$ cat config.mk
export PLATFORM = asap7
export DESIGN_NAME = step_sequence_ctrl
export DESIGN_NICKNAME = d
export VERILOG_FILES = /design/src/rtl/step_sequence_ctrl.sv
export SDC_FILE = /design/constraint.sdc
export NUM_CORES = 1
export LEC_CHECK = 0
export BUFFER_PORTS_ARGS = -buffer_cell BUFx2_ASAP7_75t_R
export CAP_MARGIN = 25
export CORE_MARGIN = 1
export CORE_UTILIZATION = 55
export CORNER = BC
export CTS_CLUSTER_SIZE = 25
export DETAILED_ROUTE_END_ITERATION = 10
export GPL_ROUTABILITY_DRIVEN = 0
export PLACE_DENSITY_LB_ADDON = 0.1
export SYNTH_ARGS = -nofsm -noshare
export SYNTH_HDL_FRONTEND = slang
export SYNTH_SLANG_ARGS = --single-unit
$ cat constraint.sdc
# times in ps, capacitances in fF
create_clock -name clk -period 200 [get_ports clk]
set_input_delay 0 -clock clk [delete_from_list [all_inputs] [get_ports clk]]
set_output_delay 0 -clock clk [all_outputs]
set_load 0.5 [all_outputs]
$ cat src/rtl/step_sequence_ctrl.sv
// Step sequencer that restarts a non-recycling counter once per step.
// Optional STEP_PAUSE_EN adds a pause input that freezes the WAIT_DONE watchdog.
module step_sequence_ctrl #(
    parameter int NUM_STEPS  = 5,
    parameter int STEP_W     = 3,
    parameter int CLR_CYCLES = 2,
    parameter int TIMEOUT    = 200,
    parameter int WD_W       = 8
) (
    input  logic              clk,
    input  logic              clrn,
    input  logic              start,
    input  logic              abort,
    input  logic              cnt_done,
`ifdef STEP_PAUSE_EN
    input  logic              pause,
`endif
    output logic              cnt_clr,
    output logic [STEP_W-1:0] step,
    output logic              busy,
    output logic              finished,
    output logic              err
);

    localparam int CLR_W = (CLR_CYCLES > 1) ? $clog2(CLR_CYCLES) : 1;

    typedef enum logic [2:0] {
        S_IDLE,
        S_RESTART,
        S_WAIT,
        S_ADVANCE,
        S_FINISH,
        S_ERROR
    } state_t;

    state_t            state_q, state_d;
    logic [STEP_W-1:0] step_q, step_d;
    logic [WD_W-1:0]   wdog_q, wdog_d;
    logic [CLR_W-1:0]  clr_cnt_q, clr_cnt_d;
    logic              first_q, first_d;

    logic paused;
    logic done_ok;
    logic wd_hit;
    logic last_step;
    logic clr_last;

`ifdef STEP_PAUSE_EN
    assign paused = pause;
`else
    assign paused = 1'b0;
`endif

    // The first WAIT_DONE cycle hides the counter's release latency.
    assign done_ok   = cnt_done && !first_q && !paused;
    assign wd_hit    = (wdog_q == WD_W'(TIMEOUT - 1)) && !paused;
    assign last_step = (step_q == STEP_W'(NUM_STEPS - 1));
    assign clr_last  = (clr_cnt_q == CLR_W'(CLR_CYCLES - 1));

    always_comb begin
        state_d   = state_q;
        step_d    = step_q;
        wdog_d    = wdog_q;
        clr_cnt_d = clr_cnt_q;
        first_d   = first_q;

        if (abort && state_q != S_IDLE) begin
            state_d = S_IDLE;
            step_d  = '0;
        end else begin
            unique case (state_q)
                S_IDLE: begin
                    if (start && !abort) begin
                        state_d   = S_RESTART;
                        step_d    = '0;
                        clr_cnt_d = '0;
                    end
                end
                S_RESTART: begin
                    wdog_d  = '0;
                    first_d = 1'b1;
                    if (clr_last) begin
                        state_d = S_WAIT;
                    end else begin
                        clr_cnt_d = clr_cnt_q + CLR_W'(1);
                    end
                end
                S_WAIT: begin
                    first_d = 1'b0;
                    if (!paused) begin
                        wdog_d = wdog_q + WD_W'(1);
                    end
                    // Done beats a simultaneous watchdog hit.
                    if (done_ok) begin
                        state_d = S_ADVANCE;
                    end else if (wd_hit) begin
                        state_d = S_ERROR;
                    end
                end
                S_ADVANCE: begin
                    if (last_step) begin
                        state_d = S_FINISH;
                    end else begin
                        step_d    = step_q + STEP_W'(1);
                        clr_cnt_d = '0;
                        state_d   = S_RESTART;
                    end
                end
                S_FINISH: begin
                    state_d = S_IDLE;
                end
                S_ERROR: begin
                    state_d = S_ERROR;
                end
                default: begin
                    state_d = S_IDLE;
                end
            endcase
        end
    end

    always_ff @(posedge clk or negedge clrn) begin
        if (!clrn) begin
            state_q   <= S_IDLE;
            step_q    <= '0;
            wdog_q    <= '0;
            clr_cnt_q <= '0;
            first_q   <= 1'b0;
        end else begin
            state_q   <= state_d;
            step_q    <= step_d;
            wdog_q    <= wdog_d;
            clr_cnt_q <= clr_cnt_d;
            first_q   <= first_d;
        end
    end

    assign cnt_clr  = (state_q != S_WAIT);
    assign step     = step_q;
    assign busy     = (state_q == S_RESTART) || (state_q == S_WAIT) ||
                      (state_q == S_ADVANCE);
    assign finished = (state_q == S_FINISH);
    assign err      = (state_q == S_ERROR);

endmodule

Word level (Yosys, flattened, before mapping)
Cells that the tools add are included.
{ "word_totals": {"out_inout_bits": 7, "wordCells": 56, "register_bits": 16} }
{ "op_classes": {"bitwise": 1, "addsub": 3, "eq_ne": 14, "reduce_logical": 16, "n_mux": 17} }
{ "ops": {"columns": ["cell", "n"], "rows": [
  ["$mux 3", 9],
  ["$pmux 8 s2", 1],
  ["$pmux 3 s5", 1],
  ["$eq 3x3->1 const B", 3],
  ["$ne 3x3->1 const B", 3],
  ["$reduce_bool 3->1", 3],
  ["$add 8x1->8 const B", 1],
  ["$eq 8x8->1 const B", 1],
  ["$eq 3x2->1 const B", 2],
  ["$pmux 3 s2", 1],
  ["$reduce_and 3->1", 2],
  ["$ne 2x2->1 const B", 2],
  ["$ne 4x4->1 const B", 1],
  ["$reduce_and 4->1", 1],
  ["$add 3x1->3 const B", 1],
  ["$eq 3x1->1 const B", 1],
  ["$logic_and 1x1->1", 3],
  ["$logic_not 3->1", 1],
  ["$mux 1", 3],
  ["$ne 3x2->1 const B", 1],
  ["$pmux 1 s3", 1],
  ["$logic_not 1->1", 2],
  ["$logic_or 1x1->1", 2],
  ["$pmux 1 s2", 1],
  ["4 further kinds", 4]
]} }

Depth between registers and ports, before layout
Gate-level depths: netlist of run 1.
{ "depth": {"depth_word": 5, "depth_mapped": 5, "ltp_nobuf": 4} }

Worst setup path before layout of run 1
OpenSTA, ideal clock, no wires.
{ "synth_path": {"path_type": "register -> register", "startpoint": "register wdog_q[0]", "endpoint": "register wdog_q[4]", "n_path_buf": 1, "setup_slack_ps": 17.7, "arrival_ps": 167.7, "synth_period_minus_slack_ps": 182.3, "stages_incl_launch_ff": 6, "setup_ps": 14.6, "cell_sequence": "DFFASRHQNx1 OR3x1 OR5x1 BUFx6f XOR2x2 AND2x2"} }
{ "synth_between": {"elab_chain_cells": 2} }
{ "synth_rtl": {"columns": ["element", "line", "text"], "rows": [
  ["from (decl)", "38", "logic [WD_W-1:0] wdog_q, wdog_d;"],
  ["from (signal assigned)", "132", "wdog_q <= wdog_d;"],
  ["$add 8x1->8", "91", "wdog_d = wdog_q + WD_W'(1);"],
  ["$pmux 8 s2", "71", "unique case (state_q)"]
]} }
Every way passes these cells.
A chain may end at the register's enable or synchronous reset.

Worst setup path after layout of run 1
{ "layout_path": {"startpoint": "register state_q[0]", "endpoint": "register wdog_q[7]"} }
{ "layout_between": {"elab_chain_cells": 4, "elab_cells_between_ends": 8} }
{ "layout_rtl": {"columns": ["element", "line", "text"], "rows": [
  ["from (decl)", "36", "state_t state_q, state_d;"],
  ["from (signal assigned)", "130", "state_q <= state_d;"],
  ["branches (longest 4 deep; another with $eq 3x1->1)", null, null]
]} }
Several ways; the timed one is not identified.

==> results.json, run 1 <==
{
  "grt_max_degree": 17,
  "synthesis.area_sq_um": 15.19,
  "worstSkewPairLatency_ps": 32,
  "postSynthCellCount": 110,
  "synth_compound_area_frac": 0.2006,
  "fin_nets": 151,
  "start_util": 0.5713,
  "seq_power_share": 0.306,
  "ctsRootBufferMaster": "BUFx2",
  "h-tree-depth": 1,
  "dieArea_sq_um": 52.64,
  "critPathKind": "reg2reg",
  "clockPowerShare": 0.176,
  "postCtsResizedCells": 0,
  "grt-ovfl-total": 0,
  "period_share": 0.9360,
  "clk_pin_slew_ps": 21,
  "vias_per_cell": 6.377,
  "slew-limit-headroom": 0.8354,
  "ant_nets": 0,
  "m4_wirelength_um": 22,
  "arrival_ps": 207,
  "io_buffer_count": 11,
  "n_antenna_cell": 0,
  "final_common_cell": "BUFx2",
  "internal_power_mw": 0.2765,
  "status": "finished, final reports clean",
  "end_kind": "flip-flop",
  "clock-sinks": 16,
  "m3WireLength_um": 145,
  "seq_area_frac_synth": 0.3992,
  "ys_warn_count": 1,
  "dieWidth_um": 7.255,
  "tns_ps": 0,
  "power.share.combinational": 0.518,
  "clock_path_buffers": 2,
  "fmax_mhz": 5342,
  "core_sq_um": 26.59,
  "crit_required_ps": 220,
  "synth_comb_area_leader": "simple AND/OR/NAND/NOR gates",
  "worst_slew_pin_slew_ps": 52.66,
  "rsz0062_at_grt": "false",
  "p_leak_nw": 9.335,
  "skew_ps": 2.303,
  "dp.cells": 176,
  "mostFrequentLayoutCells": "17 x BUFx2, 16 x DFFASRHQNx1, 16 x TIEHIx1",
  "critPathLaunchType": "flip-flop",
  "drc": 0,
  "drtIter0Drc": 20,
  "synth_fa_ha_area_frac": 0,
  "min_period_ps": 187.2,
  "switching_power_mw": 0.1837,
  "vias": 1167,
  "cts_hold_buffers": 3,
  "final_layout_size_suffix_gt1_frac": 0.3310,
  "cts_made_buffers": 3,
  "grt_pass1_wl_um": 457,
  "cts_tree": "built",
  "wl_per_cell_um": 1.503,
  "final_max_slew_viol_count": 0,
  "hold_class": "in2reg",
  "synthXorXnorAreaFrac": 0.02207,
  "area_growth_pct": 22.17,
  "grt_pass1_vias": 1062,
  "fin_util": 0.6979,
  "synthDistinctLibCells": 30,
  "max_cap_viol_count": 0,
  "firstDrtPassIters": 3,
  "ir_worst_vdd_uv": 14780,
  "drt_wl_total_um": 275,
  "synthSimpleGateAreaFrac": 0.3119,
  "hold_viol_final": 0,
  "fp.dieH_um": 7.255,
  "fin_cells": 183,
  "fp-row-count": 19,
  "ios": 12,
  "grt_usage": 0.06873,
  "setup_viol": 0,
  "ys_ff_latch": 16,
  "wl_m2_um": 99,
  "synth.avg_cell_area_sq_um": 0.1381,
  "path_max_fanout": 7,
  "dp.final_hpwl_um": 209.5,
  "power_density_nw_per_um2": 24790,
  "postCtsSetupBuffers": 0,
  "sw_frac_of_total": 0.3992
}
==> cells by family after synthesis <==
kind of cell / after synthesis
buffers and inverters: 16
XOR/XNOR: 2
AO/OA/AOI/OAI: 25
AND/OR/NAND/NOR: 50
flip-flops: 16
other: 1
==> path summary, 6_finish.rpt <==
kind                            cells after the start  slack [ps]                endpoint              startpoint
worst max-delay path                                5          13   wdog_q[7]$_DFFE_PN0P_  state_q[0]$_DFFE_PN0P_
worst min-delay path                                4           4   wdog_q[3]$_DFFE_PN0P_                   abort
worst max register to register                      5          13   wdog_q[7]$_DFFE_PN0P_  state_q[0]$_DFFE_PN0P_
worst min register to register                      1          42   clr_cnt_q$_DFFE_PN0P_   clr_cnt_q$_DFFE_PN0P_
max in group asynchronous                           4         182  state_q[1]$_DFFE_PN0P_                    clrn
min in group asynchronous                           4           6  state_q[2]$_DFFE_PN0P_                    clrn
==> flip-flops by register name, indices dropped and copies added (netlist names) <==
signal	cells
wdog_q	8
state_q	3
step	3
clr_cnt_q	1
first_q	1
==> through the flow <==
| step | hold WS (ps) | instance area (sq um) | setup slack [ps] | total power, mW |
|---|---|---|---|---|
| 3_5_place_dp | 6.639 | 17.95 | 17.05 | 0.3780 |
| 5_1_grt | 3.258 | 18.56 | 10.58 | 0.4752 |
| 6_report | 3.893 | 18.56 | 12.79 | 0.4602 |
| 2_1_floorplan | -16.90 | 15.85 | 17.69 | 0.3323 |
| 3_3_place_gp | 6.309 | 17.95 | 19.18 | 0.3755 |
| 4_1_cts | 3.334 | 18.56 | 13.94 | 0.4599 |
==> critical path, cell delays in order, from the launching register on <==
cell	delay, ps
DFFASRHQNx1	50
XNOR2x1	23
OR5x1	52
BUFx3	22
OAI21x1	8
AND3x1	18
==> layer usage <==
layer  vias to the layer above  part of all wire  GRT usage
M7                           -                 0          0
M6                           0                 0          0
M5                           0             0.029    0.02409
M4                          10             0.080    0.01706
M3                          53              0.53     0.1449
M2                         659              0.36     0.1489
M1                         445                 -          -
==> Yosys cell counts (all sizes together) <==
library cell	instances	area, sq um
AO22	1	0.1312
DFFASRHQN	16	6.065
AO21	5	0.4374
NOR2	7	0.6124
AND2	7	0.6124
OA21	4	0.4082
AO211	1	0.2333
OA211	3	0.3499
BUF	6	0.5103
XNOR2	1	0.1750
OR5	3	0.3499
INV	10	0.4520
OR2	1	0.08748
AOI21	2	0.2333
OR4	4	0.4228
XOR2	1	0.1604
TIEHI	1	0.04374
AND4	2	0.2041
AND3	9	0.8019
OA31	2	0.4374
OAI21	6	0.6998
AO32	1	0.1166
NOR3	1	0.1604
AND5	3	0.3499
NAND2	6	0.5249
OR3	7	0.6124
==> power by group through the flow <==
stage	Clock, mW	Combinational (mW)	Sequential [mW]
2_1_floorplan	0	0.182	0.150
3_3_place_gp	0	0.233	0.142
3_5_place_dp	0	0.234	0.144
4_1_cts	0.0822	0.237	0.141
5_1_grt	0.0852	0.248	0.142
6_report	0.0811	0.238	0.141
==> final cells by class <==
type / count / area (sq um)
Tap cell: 38 / 1.108
Inverter: 10 / 0.4520
Timing Repair Buffer: 22 / 1.720
Fill cell: 153 / 8.034
Tie cell: 16 / 0.6998
Clock buffer: 4 / 0.3937
Multi-Input combinational cell: 77 / 8.121
Sequential cell: 16 / 6.065
No activity file was read; power rests on OpenSTA's default activity.
==> inputs of run 2 (changes only) <==
--- a/config.mk
+++ b/config.mk
@@ -5,13 +5,13 @@
 export SDC_FILE = /design/constraint.sdc
 export NUM_CORES = 1
 export LEC_CHECK = 0
-export BUFFER_PORTS_ARGS = -buffer_cell BUFx2_ASAP7_75t_R
 export CAP_MARGIN = 25
 export CORE_MARGIN = 1
 export CORE_UTILIZATION = 55
 export CORNER = BC
 export CTS_CLUSTER_SIZE = 25
 export DETAILED_ROUTE_END_ITERATION = 10
+export DONT_BUFFER_PORTS = 1
 export GPL_ROUTABILITY_DRIVEN = 0
 export PLACE_DENSITY_LB_ADDON = 0.1
 export SYNTH_ARGS = -nofsm -noshare
==> run 2 against run 1 <==
Compared with the run above: sequential cell count stayed put; utilization decreased by 2.2 points; sequential power barely moved; cell area is 3.1% lower; final cell count fell by 4.4%; worst hold slack got worse by 1.8 ps; via count is 0.51% higher; fmax fell by 2.7%; global-route usage fell by 0.11 points; highest routed layer unchanged; clock-buffer cell count unchanged; sequential share of layout area is 1.1 points higher.
==> results.json, run 2 (same netlist as run 1, synthesis figures left out) <==
{
  "largest_reg_flops": 8,
  "slowest_stage": "DFFASRHQNx1",
  "setup_viol": 0,
  "slew-limit-headroom": 0.8359,
  "worstHoldStart": "abort",
  "r2r_slack_ps": 8,
  "end_kind": "flip-flop",
  "vias_per_cell": 6.703,
  "sw_frac_of_total": 0.4003,
  "critPathLaunchType": "flip-flop",
  "path_cells": "OR3x1 > OR5x1 > XOR2x2 > AND2x2",
  "vias": 1173,
  "internal_power_mw": 0.2728,
  "firstDrtPassIters": 3,
  "fp-row-count": 19,
  "core_sq_um": 26.59,
  "grt_pass1_vias": 1040,
  "hold-path-cell-count": 3,
  "drtIter0Drc": 15,
  "status": "finished, final reports clean",
  "dieWidth_um": 7.255,
  "path_max_fanout": 7,
  "fin_nets": 143,
  "p_leak_nw": 8.787,
  "hold_slack_ps": 2.103,
  "fmax_mhz": 5197,
  "tns_ps": 0,
  "ios": 12,
  "ctsRootBufferMaster": "BUFx2",
  "dp.final_hpwl_um": 203.8,
  "cp_slowest_stage_delay_ps": 54,
  "seq_power_share": 0.315,
  "cp_top_family": "simple AND/OR/NAND/NOR gates",
  "regMostFlops": "wdog_q",
  "max_cap_viol_count": 0,
  "h-tree-depth": 1,
  "min_period_ps": 192.4,
  "grt_max_degree": 17,
  "switching_power_mw": 0.1821,
  "grt_pass1_wl_um": 451,
  "fp.dieH_um": 7.255,
  "clock-sinks": 16,
  "hold_class": "in2reg",
  "period_share": 0.9620,
  "worst_slew_pin_slew_ps": 52.52,
  "min_to": "wdog_q[7]$_DFFE_PN0P_",
  "worstSkewPairLatency_ps": 32,
  "arrival_ps": 213,
  "cts_made_buffers": 3,
  "ant_nets": 0,
  "wl_m2_um": 93,
  "m4_wirelength_um": 28,
  "critPathKind": "reg2reg",
  "start_util": 0.5713,
  "area_growth_pct": 18.33,
  "final_layout_size_suffix_gt1_frac": 0.2920,
  "clock_path_buffers": 2,
  "grt-ovfl-total": 0,
  "m3WireLength_um": 140,
  "ir_worst_vdd_uv": 13310,
  "hold_viol_final": 0,
  "rsz0062_at_grt": "false",
  "clockPowerShare": 0.176,
  "power.share.combinational": 0.509,
  "clk_pin_slew_ps": 21,
  "grt_usage": 0.06761,
  "fin_util": 0.6760,
  "mostFrequentLayoutCells": "16 x DFFASRHQNx1, 16 x TIEHIx1, 9 x INVx1, 9 x BUFx2",
  "r2r-start": "wdog_q[0]$_DFFE_PN0P_",
  "n_antenna_cell": 0,
  "dieArea_sq_um": 52.64,
  "drt_wl_total_um": 268,
  "r2r_end": "wdog_q[4]$_DFFE_PN0P_",
  "cts_tree": "built",
  "power_density_nw_per_um2": 25300,
  "drc": 0,
  "worstRegToRegCells": 4,
  "crit_required_ps": 220,
  "skew_ps": 2.814,
  "cp.buffers_inverters": 0,
  "final_max_slew_viol_count": 0,
  "wl_per_cell_um": 1.531,
  "io_buffer_count": 0
}
run 2: changes by cell type in the layout (fill, tap and decap cells not counted), sizes merged:
cell and change:
BUF -8
run 2: timing repair:
item                                    in CTS  in global routing
hold buffers                                 6                  0
hold endpoints to repair                    27                  0
setup buffers                                0                  3
gates resized for setup                      0                  0
endpoints found under the setup margin       0                  1
run 2: per-stage QoR:
| stage | setup slack, ps | std cells | cell area (sq um) | power, mW |
|---|---|---|---|---|
| 6_report | 7.594 | 175 | 17.98 | 0.4549 |
| 3_5_place_dp | 3.248 | 162 | 16.88 | 0.3611 |
| 5_1_grt | 3.307 | 175 | 17.98 | 0.4691 |
| 4_1_cts | 0.5414 | 172 | 17.71 | 0.4457 |
| 3_3_place_gp | 6.451 | 162 | 16.88 | 0.3572 |
| 2_1_floorplan | 17.69 | 125 | 15.85 | 0.3323 |
run 2: area by class of cell:
class / count / area [sq um]
inverter: 10 / 0.4520
fill: 149 / 8.617
tap: 38 / 1.108
clock buffer: 4 / 0.3937
sequential: 16 / 6.065
tie: 16 / 0.6998
timing repair buffer: 14 / 1.137
multi-input combinational: 77 / 8.121
run 2: tightest hold or removal path, stage by stage:
cell and delay, ps:
OR5x1 26, OAI21x1 8, AND3x1 13
run 2: routing by layer:
| metal | up-vias | global-route usage | part of all wire |
|---|---|---|---|
| M7 | - | 0 | 0 |
| M6 | 0 | 0 | 0 |
| M5 | 0 | 0.01744 | 0.022 |
| M4 | 9 | 0.02437 | 0.10 |
| M3 | 74 | 0.1424 | 0.52 |
| M2 | 661 | 0.1452 | 0.35 |
| M1 | 429 | - | - |
run 2: worst max path at each step:
stage                                      from                     to  slack (ps)  cells past startpoint
after floorplan           wdog_q[0]$_DFFE_PN0P_  wdog_q[4]$_DFFE_PN0P_          18                      5
after global placement    wdog_q[0]$_DFFE_PN0P_  wdog_q[4]$_DFFE_PN0P_           6                      4
after detailed placement  wdog_q[0]$_DFFE_PN0P_  wdog_q[4]$_DFFE_PN0P_           3                      4
after CTS                 wdog_q[0]$_DFFE_PN0P_  wdog_q[4]$_DFFE_PN0P_         0.5                      4
after global routing      wdog_q[0]$_DFFE_PN0P_  wdog_q[4]$_DFFE_PN0P_           3                      4
final                     wdog_q[0]$_DFFE_PN0P_  wdog_q[4]$_DFFE_PN0P_           8                      4
run 2: power groups by stage:
stage                     sequential [mW]  clock [mW]  combinational (mW)
after floorplan                     0.150           0               0.182
after global placement              0.147           0               0.211
after detailed placement            0.147           0               0.214
after CTS                           0.145      0.0809               0.220
after global routing                0.145      0.0841               0.240
final                               0.143      0.0802               0.231
==> inputs of run 3 (changes only) <==
--- a/config.mk
+++ b/config.mk
@@ -6,6 +6,7 @@
 export NUM_CORES = 1
 export LEC_CHECK = 0
 export CAP_MARGIN = 25
+export CORE_ASPECT_RATIO = 0.6
 export CORE_MARGIN = 1
 export CORE_UTILIZATION = 55
 export CORNER = BC
==> constraint.sdc (replaced) <==
# times in ps, capacitances in fF
create_clock -name clk -period 230 [get_ports clk]
set_input_delay 0 -clock clk [delete_from_list [all_inputs] [get_ports clk]]
set_output_delay 0 -clock clk [all_outputs]
set_load 0.5 [all_outputs]
==> run 3 against run 2 <==
Compared with the run above: die area rose by 1.3%; sequential cell count did not move; largest cell class unchanged; utilization fell by 0.68 points; clock skew fell by 0.36 ps; cell area fell by 5.0%; fmax fell by 4.8%; sequential share of layout area rose by 1.8 points.
==> results.json, run 3 (same netlist as run 1, synthesis figures left out) <==
{
  "regMostFlops": "wdog_q",
  "critPathLaunchType": "flip-flop",
  "clock-sinks": 16,
  "r2r-start": "wdog_q[0]$_DFFE_PN0P_",
  "final_max_slew_viol_count": 0,
  "hold_class": "in2reg",
  "power_density_nw_per_um2": 21110,
  "worstSkewPairLatency_ps": 32,
  "worst-path-stages": 4,
  "fillCellCount": 152,
  "fin_cells": 159,
  "cp.buffers_inverters": 0,
  "ctsRootBufferMaster": "BUFx2",
  "worst_slew_pin_slew_ps": 52.65,
  "h-tree-depth": 1,
  "slew-limit-headroom": 0.8355,
  "dp.cells": 150,
  "dieArea_sq_um": 53.33,
  "period_share": 0.8787,
  "worstRegToRegCells": 4,
  "drtIter0Drc": 17,
  "vias_per_cell": 7.220,
  "vias": 1148,
  "grt_max_degree": 17,
  "max_cap_viol_count": 0,
  "ios": 12,
  "io_buffer_count": 0,
  "setup_viol": 0,
  "postCtsSetupBuffers": 0,
  "cts_tree": "built",
  "wl_per_cell_um": 1.818,
  "grt_pass1_vias": 1027,
  "dp.final_hpwl_um": 219.8,
  "r2r_slack_ps": 28,
  "arrival_ps": 222,
  "fp-row-count": 14,
  "core_sq_um": 25.52,
  "slowest_stage": "DFFASRHQNx1",
  "endpoint": "wdog_q[4]$_DFFE_PN0P_",
  "tns_ps": 0,
  "grt_pass1_wl_um": 473,
  "fin_ws_ps": 27.91,
  "critPathKind": "reg2reg",
  "place_ws_ps": 33.48,
  "rsz0062_at_grt": "false",
  "ant_nets": 0,
  "grt_usage": 0.07261,
  "clock_path_buffers": 2,
  "cp_slowest_stage_delay_ps": 59,
  "fp.dieH_um": 6.071,
  "r2r_end": "wdog_q[4]$_DFFE_PN0P_",
  "path_max_fanout": 7,
  "min_period_ps": 202.1,
  "area_growth_pct": 12.38,
  "total_power_mw": 0.3604,
  "crit_required_ps": 250,
  "cts_made_buffers": 3,
  "end_kind": "flip-flop",
  "grt-ovfl-total": 0,
  "final_layout_size_suffix_gt1_frac": 0.2595,
  "status": "finished, final reports clean",
  "drc": 0,
  "fmax_mhz": 4948,
  "drt_wl_total_um": 289,
  "dieWidth_um": 8.785,
  "skew_ps": 2.455,
  "start_util": 0.5954,
  "n_antenna_cell": 0,
  "path_cells": "OR3x1 > OR5x1 > XOR2x2 > AND2x2",
  "hold_viol_final": 0,
  "clk_pin_slew_ps": 19,
  "p_leak_nw": 8.020,
  "mostFrequentLayoutCells": "16 x DFFASRHQNx1, 16 x TIEHIx1, 9 x INVx1, 9 x BUFx2, 8 x AND3x1",
  "ir_worst_vdd_uv": 4711,
  "fin_nets": 138,
  "firstDrtPassIters": 2,
  "cp_top_family": "simple AND/OR/NAND/NOR gates",
  "startpoint": "wdog_q[0]$_DFFE_PN0P_",
  "largest_reg_flops": 8
}
==> run 3: worst min path at each step <==
stage               depth (start not counted)                    end  slack (ps)  startpoint
floorplan                                   0  clr_cnt_q$_DFFE_PN0P_         -17        clrn
global placement                            0  wdog_q[5]$_DFFE_PN0P_         -17        clrn
detailed placement                          0  clr_cnt_q$_DFFE_PN0P_         -17        clrn
CTS                                         3  wdog_q[7]$_DFFE_PN0P_           3       abort
global route                                3  wdog_q[7]$_DFFE_PN0P_           3       abort
finish                                      4  wdog_q[3]$_DFFE_PN0P_           4       abort
==> run 3: layout make-up <==
class                      count  area (sq um)  share of cell area
tie                           16        0.6998             0.04099
multi-input combinational     77         8.121              0.4757
inverter                      10        0.4520             0.02647
sequential                    16         6.065              0.3553
timing repair buffer           9        0.6998             0.04099
tap                           28        0.8165             0.04782
clock buffer                   3        0.2187             0.01281
==> run 3: what timing repair did <==
| item | in CTS | in global routing |
|---|---|---|
| endpoints found under the hold margin | 27 | 0 |
| resized for setup | 0 | 0 |
| hold buffers | 6 | 0 |
==> run 3: metal layers <==
| metal | wire, um | GRT usage | vias up |
|---|---|---|---|
| M1 | - | - | 419 |
| M2 | 107 | 0.1775 | 604 |
| M3 | 122 | 0.1248 | 112 |
| M4 | 49 | 0.03558 | 13 |
| M5 | 9 | 0.01742 | 0 |
| M6 | 0 | 0 | 0 |
| M7 | 0 | 0 | - |
==> run 3: stage by stage <==
stage	utilization	hold WS (ps)	instance area [sq um]
finish	0.6691	4.450	17.07
global route	0.6691	3.453	17.07
CTS	0.6691	2.867	17.07
detailed placement	0.6434	-16.63	16.42
global placement	0.6434	-16.64	16.42
floorplan	-	-16.90	15.85
==> run 3: worst reg2reg max path: stages (launching register included) <==
cell,delay [ps]
DFFASRHQNx1,59
OR3x1,29
OR5x1,54
XOR2x2,34
AND2x2,14
==> run 3: where the power goes <==
group          switching, mW  internal (mW)
Combinational         0.0980         0.0841
Sequential            0.0258          0.104
Clock                 0.0309         0.0178
Total                  0.155          0.206
